<file path="src/rtl/arbitro_mux2.sv">
// Round-robin owner arbiter and registered select/data stage for a shared 2:1 datapath mux.
// Optional build macro ARBITRO_PRIORIDADE_FIXA_EN: requester 0 wins ties and is never preempted.
module arbitro_mux2 #(
   parameter int LARGURA    = 4,
   parameter int MAX_RAJADA = 4
) (
   input  logic               Clock,
   input  logic               Reset,
   input  logic               Requisicao0,
   input  logic               Requisicao1,
   input  logic [LARGURA-1:0] Entrada0,
   input  logic [LARGURA-1:0] Entrada1,
   output logic               Concessao0,
   output logic               Concessao1,
   output logic               Controle,
   output logic [LARGURA-1:0] Resultado,
   output logic               Valido
);

   localparam int CW = (MAX_RAJADA > 1) ? $clog2(MAX_RAJADA) : 1;
   localparam logic [CW-1:0] LIMITE = CW'(MAX_RAJADA - 1);

`ifdef ARBITRO_PRIORIDADE_FIXA_EN
   localparam logic LIMITE0_EN = 1'b0;
`else
   localparam logic LIMITE0_EN = 1'b1;
`endif

   typedef enum logic [1:0] {
      OCIOSO = 2'd0,
      DONO0  = 2'd1,
      DONO1  = 2'd2
   } estado_t;

   estado_t            estado_q, estado_d;
   logic [CW-1:0]      contador_q, contador_d;
   logic               ultimo_q, ultimo_d;
   logic [LARGURA-1:0] resultado_q, resultado_d;
   logic               valido_q, valido_d;
   logic               conc0_q, conc1_q, controle_q;

   // Next-state, burst accounting and beat capture
   always_comb begin
      estado_d    = estado_q;
      contador_d  = contador_q;
      ultimo_d    = ultimo_q;
      resultado_d = resultado_q;
      valido_d    = 1'b0;
      case (estado_q)
         OCIOSO: begin
            contador_d = {CW{1'b0}};
            if (Requisicao0 && Requisicao1) begin
`ifdef ARBITRO_PRIORIDADE_FIXA_EN
               estado_d = DONO0;
`else
               estado_d = ultimo_q ? DONO0 : DONO1;
`endif
            end else if (Requisicao0) begin
               estado_d = DONO0;
            end else if (Requisicao1) begin
               estado_d = DONO1;
            end else begin
               estado_d = OCIOSO;
            end
         end
         DONO0: begin
            if (Requisicao0) begin
               resultado_d = Entrada0;
               valido_d    = 1'b1;
               if (contador_q == LIMITE) begin
                  contador_d = {CW{1'b0}};
                  if (Requisicao1 && LIMITE0_EN) begin
                     estado_d = DONO1;
                     ultimo_d = 1'b0;
                  end else begin
                     estado_d = DONO0;
                  end
               end else begin
                  contador_d = contador_q + {{(CW-1){1'b0}}, 1'b1};
               end
            end else begin
               // Release: no beat, hand over or go idle
               contador_d = {CW{1'b0}};
               ultimo_d   = 1'b0;
               estado_d   = Requisicao1 ? DONO1 : OCIOSO;
            end
         end
         DONO1: begin
            if (Requisicao1) begin
               resultado_d = Entrada1;
               valido_d    = 1'b1;
               if (contador_q == LIMITE) begin
                  contador_d = {CW{1'b0}};
                  if (Requisicao0) begin
                     estado_d = DONO0;
                     ultimo_d = 1'b1;
                  end else begin
                     estado_d = DONO1;
                  end
               end else begin
                  contador_d = contador_q + {{(CW-1){1'b0}}, 1'b1};
               end
            end else begin
               contador_d = {CW{1'b0}};
               ultimo_d   = 1'b1;
               estado_d   = Requisicao0 ? DONO0 : OCIOSO;
            end
         end
         default: begin
            estado_d   = OCIOSO;
            contador_d = {CW{1'b0}};
            ultimo_d   = 1'b1;
         end
      endcase
   end

   // State and registered outputs; grants decode the next state so they track ownership exactly
   always_ff @(posedge Clock) begin
      if (Reset) begin
         estado_q    <= OCIOSO;
         contador_q  <= {CW{1'b0}};
         ultimo_q    <= 1'b1;
         resultado_q <= {LARGURA{1'b0}};
         valido_q    <= 1'b0;
         conc0_q     <= 1'b0;
         conc1_q     <= 1'b0;
         controle_q  <= 1'b0;
      end else begin
         estado_q    <= estado_d;
         contador_q  <= contador_d;
         ultimo_q    <= ultimo_d;
         resultado_q <= resultado_d;
         valido_q    <= valido_d;
         conc0_q     <= (estado_d == DONO0);
         conc1_q     <= (estado_d == DONO1);
         controle_q  <= (estado_d == DONO1);
      end
   end

   assign Concessao0 = conc0_q;
   assign Concessao1 = conc1_q;
   assign Controle   = controle_q;
   assign Resultado  = resultado_q;
   assign Valido     = valido_q;

endmodule

</file>
<file path="config.mk">
export PLATFORM = asap7
export DESIGN_NAME = arbitro_mux2
export DESIGN_NICKNAME = d
export VERILOG_FILES = /design/src/rtl/arbitro_mux2.sv
export SDC_FILE = /design/constraint.sdc
export NUM_CORES = 1
export LEC_CHECK = 0
export BUFFER_PORTS_ARGS = -buffer_cell BUFx2_ASAP7_75t_R
export CELL_PAD_IN_SITES_DETAIL_PLACEMENT = 0
export CELL_PAD_IN_SITES_GLOBAL_PLACEMENT = 1
export CORE_ASPECT_RATIO = 0.7
export CORE_MARGIN = 1.2
export CORE_UTILIZATION = 33
export CORNER = TC
export CTS_CLUSTER_DIAMETER = 30
export DETAILED_ROUTE_END_ITERATION = 12
export PLACE_DENSITY = 0.78
export SLEW_MARGIN = 20
export SYNTH_ARGS = -nofsm -noshare
export SYNTH_HDL_FRONTEND = slang
export SYNTH_SLANG_ARGS = --single-unit
</file>
<file path="constraint.sdc">
# times in ps, capacitances in fF
create_clock -name Clock -period 200 [get_ports Clock]
set_input_delay 20 -clock Clock [delete_from_list [all_inputs] [get_ports Clock]]
set_output_delay 20 -clock Clock [all_outputs]
set_load 0.5 [all_outputs]
</file>
==> metrics.yaml, run 1 <==
status: "complete, but fails checks"
violations: "negative setup slack"
worstSetupEndpointType: "flop"
synth.avg_cell_area_um2: 0.1325
holdPathStages: 3
ios: 20
dr.pass1.iters: 2
slew_headroom: 0.8391
cp_data_arrival_time_ps: 245
startpoint_type: "flop"
final-setup-viol-count: 6
maxCapViolations: 0
rows: 14
cp_max_fo: 6
yosysUniqueCellTypes: 21
ys_seq_area_frac: 0.3861
cts-root-buf: "BUFx2"
area_growth_pct: 43.64
vias_per_cell: 5.534
drive_gt1_frac: 0.5682
yosysWarningCount: 1
gp_congestion: 0.4620
first_global_vias: 626
core-area_um2: 21.43
combPwrFrac: 0.260
hold_viol_final: 0
wire_per_inst_um: 1.448
cts_sinks: 10
setup_slack_ps: -9.702
grt_pass1_wl_um: 283
min_period_over_period: 1.049
fin_nets: 101
synth_area_um2: 7.552
fin_setup_tns_ps: -42.43
layout.cells.non_filler: 116
grt_max_degree: 11
fin_crit_ps: 209.7
ir_worst_vdd_uv: 5407
cts_buffers: 3
drcViolationCount: 0
clk_path_buf_depth: 2
grt_usage: 0.04390
synth_top_cell_by_area: "DFFHQNx1"
start_util: 0.3524
hold_ws_ps: 4.393
fillerInstances: 121
htree_levels: 1
synth_fp_nets: 69
antenna_left: 0
p_sw_mw: 0.04241
power.density_nw_per_um2: 14400
leakage_nw: 10.00
clk_pin_slew_ps: 22
rsz0062_at_grt: "true"
seqPwrFrac: 0.441
clkLatencyLatePin_ps: 41
io_buffers: 19
die_x_um: 8.117
utilization: 0.5061
tightest_slew_ps: 51.49
p_int_mw: 0.1138
syn_inst: 57
dr.first_iter.drc_count: 13
fin_total_pwr_mw: 0.1562
switching_share: 0.2715
dp_cells: 107
synth-seq-cells: 10
synthTopCellsByArea: "DFFHQNx1 (39%), OA211x2 (9.3%), AO221x1 (7.7%)"
dieArea_um2: 51.97
min_path_type: "input port to flop"
via_count: 642
slew_viol_final: 0
r2r_cells: 5
post-dp-hpwl_um: 127.6
clock.fmax_mhz: 4769
overflow: 0
synth_top_area_frac: 0.3861
required_ps: 236
pwr-share-clk: 0.299
skew_ps: 3.098
cts_tree: "built"
diodes: 0
critical_path_class: "flop to flop"
wl_um: 168
die_h_um: 6.402
-- flip-flops by register name (all words and copies together) (netlist names) --
register,flops
Valido,1
Concessao0,1
Resultado,4
Controle,1
contador_q,2
ultimo_q,1
-- kinds of logic after synthesis --
family / after synthesis / synth area share
flip-flops: 10 / 0.3861
buffers and inverters: 13 / 0.1255
XOR/XNOR: 1 / 0.02124
AO/OA/AOI/OAI: 15 / 0.2529
AND/OR/NAND/NOR: 18 / 0.2143
-- repair_timing --
item                                    CTS  global route
endpoints found under the setup margin    7             9
pin swaps                                 5             4
hold endpoints to repair                  1             0
gates resized for setup                   0             1
hold buffers                              1             0
setup buffers                             3             1
-- power groups by stage --
| stage | logic [mW] | clock network, mW | registers, mW |
|---|---|---|---|
| 6_report | 0.0407 | 0.0467 | 0.0689 |
| 4_1_cts | 0.0400 | 0.0471 | 0.0688 |
| 3_5_place_dp | 0.0372 | 0 | 0.0712 |
| 3_3_place_gp | 0.0371 | 0 | 0.0713 |
| 5_1_grt | 0.0431 | 0.0495 | 0.0691 |
| 2_1_floorplan | 0.0242 | 0 | 0.0708 |
-- worst max-delay path: stages, from the launching register on --
cell and delay (ps):
DFFHQNx1 60, BUFx6f 24, INVx8 7, OR3x2 43, AO221x1 33, OA211x2 35
-- stage by stage --
stage          instance area, um^2  setup slack, ps
3_3_place_gp                 10.03           -6.243
6_report                     10.85           -9.702
5_1_grt                      10.85           -14.92
2_1_floorplan                7.582          -0.7556
3_5_place_dp                 10.03           -8.747
4_1_cts                      10.70           -9.032
-- synth_stat cells --
cell type  count
AO21x1         1
DFFHQNx1      10
OR3x2          2
INVx1          9
XOR2x2         1
INVx8          1
BUFx2          1
NOR2x1         2
OA211x2        6
OR4x1          1
AOI21x1        1
AND3x1         6
OR3x1          1
AO221x1        4
OAI21x1        1
INVx3          1
AND2x2         3
OAI22x1        1
AO221x2        1
NAND2x1        3
BUFx12f        1
-- layout by cell type, fill, tap and decap left out --
cell	count
OAI21x1	1
INVx1	9
AO21x1	1
INVx3	1
AO221x2	1
OA211x2	6
AO221x1	4
OR3x1	1
XOR2x2	1
OAI22x1	1
NAND2x2	2
AND3x1	6
BUFx6f	2
NOR2x1	2
BUFx2	23
AOI21x1	1
AND2x2	3
OR4x1	1
DFFHQNx1	10
OR3x2	2
NAND2x1	1
BUFx3	7
INVx8	1
BUFx4f	1
-- layer usage --
| metal | vias up | routed length (um) | global-route usage |
|---|---|---|---|
| M1 | 262 | - | - |
| M2 | 328 | 70 | 0.08990 |
| M3 | 40 | 71 | 0.07720 |
| M4 | 12 | 21 | 0.03521 |
| M5 | 0 | 5 | 0.01469 |
| M6 | 0 | 0 | 0 |
| M7 | - | 0 | 0 |
-- final cells by class --
class,instances,area (um^2),area share
Clock buffer,4,0.3353,0.03091
Multi-Input combinational cell,34,3.805,0.3508
Inverter,11,0.6124,0.05645
Sequential cell,10,2.916,0.2688
Timing Repair Buffer,29,2.362,0.2177
Tap cell,28,0.8165,0.07527
-- final timing paths --
kind            startpoint       endpoint  slack [ps]
min reg2reg  contador_q[0]  contador_q[0]          71
max reg2reg     Concessao0   Resultado[0]         -10
min                  Reset       Controle           4
max             Concessao0   Resultado[0]         -10
Power figures use the tool's default switching activity.
==> inputs of run 2 (changes only) <==
--- a/config.mk
+++ b/config.mk
@@ -15,6 +15,7 @@
 export CTS_CLUSTER_DIAMETER = 30
 export DETAILED_ROUTE_END_ITERATION = 12
 export PLACE_DENSITY = 0.78
+export SETUP_SLACK_MARGIN = 40.0
 export SLEW_MARGIN = 20
 export SYNTH_ARGS = -nofsm -noshare
 export SYNTH_HDL_FRONTEND = slang
==> run 2 against run 1 <==
Compared with the run above:
- the run still ends with negative setup slack unresolved
- utilization grew 2.0 points
- flip-flop and latch count is the same
- clock power hardly changed
- global-route usage decreased by 0.18 points
- combinational power is 11% higher
- sequential power about the same
- die area did not move
- critical path depth did not move
- critical path type unchanged
- largest power group unchanged
- highest routed layer unchanged
==> metrics.yaml, run 2 (synthesis results as in run 1) <==
status: "complete, but fails checks"  # unchanged
violations: "negative setup slack"  # unchanged
antenna_left: 0  # unchanged
final_common_cell: "BUFx2"  # unchanged
wl_m3_um: 69  # was 71 um
rr_endpoint: "Resultado[0]"  # unchanged
min_to: "Controle"  # unchanged
worstHoldStart: "Reset"  # unchanged
gp_congestion: 0.4654  # was 0.4620
layout.cells.non_filler: 117  # was 116
tightest_slew_ps: 50.58  # was 51.49 ps
clkLatencyLatePin_ps: 40  # was 41 ps
power.density_nw_per_um2: 14230  # was 14400 nW/um^2
seq_area_um2: 2.916  # unchanged
wl_m2_um: 67  # was 70 um
r2r-start: "Concessao0"  # unchanged
clk_pin_slew_ps: 21  # was 22 ps
drcViolationCount: 0  # unchanged
ios: 20  # unchanged
cts-root-buf: "BUFx2"  # unchanged
htree_levels: 1  # unchanged
place_ws_ps: -7.153  # was -8.747 ps
via_count: 660  # was 642
multi_input_area_um2: 3.805  # unchanged
slew_headroom: 0.8419  # was 0.8391
dieArea_um2: 51.97  # unchanged
wire_per_inst_um: 1.402  # was 1.448 um
grt_pass1_wl_um: 275  # was 283 um
cp_max_fo: 6  # unchanged
holdPathStages: 3  # unchanged
skew_ps: 2.351  # was 3.098 ps
place_area_um2: 10.06  # was 10.03 um^2
post-dp-hpwl_um: 127.7  # was 127.6 um
overflow: 0  # unchanged
rows: 14  # unchanged
maxCapViolations: 0  # unchanged
min_period_over_period: 1.045  # was 1.049
rsz0062_at_grt: "true"  # unchanged
vias_per_cell: 5.641  # was 5.534
crit_chain: "BUFx6f > INVx8 > OR3x2 > AO221x1 > OA211x2"  # unchanged
fin_nets: 102  # was 101
cts_buffers: 3  # unchanged
clk_path_buf_depth: 2  # unchanged
r2r_setup_slack_ps: -9  # was -10 ps
largest_reg_flops: 4  # unchanged
slowest_delay_ps: 60  # about the same
die_x_um: 8.117  # unchanged
diodes: 0  # unchanged
grt_max_degree: 11  # unchanged
dr.first_iter.drc_count: 7  # was 13
io_buffers: 19  # unchanged
setup_slack_ps: -9.068  # was -9.702 ps
required_ps: 236  # about the same
worstSetupEndpointType: "flop"  # unchanged
final_cell_mix: "BUFx2 (20), DFFHQNx1 (10), INVx1 (9)"  # was BUFx2 (23), DFFHQNx1 (10), INVx1 (9)
fin_crit_ps: 209.1  # was 209.7 ps
slew_viol_final: 0  # unchanged
clock.fmax_mhz: 4783  # was 4769 MHz
leakage_nw: 10.99  # was 10.00 nW
r2r_cells: 5  # unchanged
first_global_vias: 607  # was 626
wl_um: 164  # was 168 um
start_util: 0.3524  # unchanged
critical_path_class: "flop to flop"  # unchanged
grt_usage: 0.04212  # was 0.04390
dp_cells: 108  # was 107
core-area_um2: 21.43  # unchanged
finalInstanceArea_um2: 11.27  # was 10.85 um^2
wl_m4_um: 19  # was 21 um
area_growth_pct: 49.24  # was 43.64%
die_h_um: 6.402  # unchanged
utilization: 0.5259  # was 0.5061
min_path_type: "input port to flop"  # unchanged
final-setup-viol-count: 8  # was 6
startpoint_type: "flop"  # unchanged
dr.pass1.iters: 3  # was 2
crit_slowest_cell: "DFFHQNx1"  # unchanged
ir_worst_vdd_uv: 4545  # was 5407 uV
drive_gt1_frac: 0.5730  # was 0.5682
hold_viol_final: 0  # unchanged
cts_tree: "built"  # unchanged
hold_ws_ps: 4.186  # was 4.393 ps
fillerInstances: 107  # was 121
cts_sinks: 10  # unchanged
cp_data_arrival_time_ps: 245  # about the same
[run 2: cell count changes in the layout (fill, tap and decap cells not counted), sizes merged]
cell | before | now
BUF | 33 | 34
[run 2: critical path, delay by kind of cell (launching register included)]
kind	cells	cell delay [ps]
AND/OR/NAND/NOR	1	44
buffers and inverters	2	32
flip-flops	1	60
AO/OA/AOI/OAI	2	68
[run 2: metal layers]
layer | up-vias | part of all wire | global-route usage
M2 | 335 | 0.41 | 0.08723
M3 | 48 | 0.42 | 0.07356
M7 | - | 0 | 0
M6 | 0 | 0 | 0
M5 | 0 | 0.043 | 0.01878
M1 | 264 | - | -
M4 | 13 | 0.12 | 0.02895
[run 2: power breakdown]
part | internal (mW) | switching (mW)
Combinational | 0.0270 | 0.0181
Clock | 0.0244 | 0.0220
Sequential | 0.0660 | 0.00283
Total | 0.117 | 0.0429
[run 2: worst max path at each step]
stage | start | to | slack, ps
after global routing | Concessao0 | Resultado[2] | -15
after CTS | Concessao0 | Resultado[0] | -9
after detailed placement | Concessao0 | Resultado[3] | -7
final | Concessao0 | Resultado[0] | -9
after floorplan | Controle | Resultado[0] | -0.7
after global placement | Concessao0 | Resultado[2] | -5
[run 2: what timing repair did]
action / CTS / global route
setup buffers: 4 / 0
hold endpoints to repair: 1 / 0
hold buffers: 1 / 0
pin swaps: 3 / 3
gates resized for setup: 11 / 0
endpoints found under the setup margin: 13 / 13
[run 2: area by class of cell]
| type | instances | area share |
|---|---|---|
| Inverter | 11 | 0.05433 |
| Tap cell | 28 | 0.07245 |
| Sequential cell | 10 | 0.2587 |
| Clock buffer | 4 | 0.02975 |
| Timing Repair Buffer | 30 | 0.2471 |
| Multi-Input combinational cell | 34 | 0.3376 |
[run 2: through the flow]
| step | power (mW) | setup TNS [ps] |
|---|---|---|
| 3_5_place_dp | 0.1082 | -47.03 |
| 5_1_grt | 0.1656 | -107.1 |
| 6_report | 0.1604 | -45.40 |
| 4_1_cts | 0.1613 | -46.65 |
| 3_3_place_gp | 0.1082 | -24.48 |
| 2_1_floorplan | 0.09505 | -2.753 |
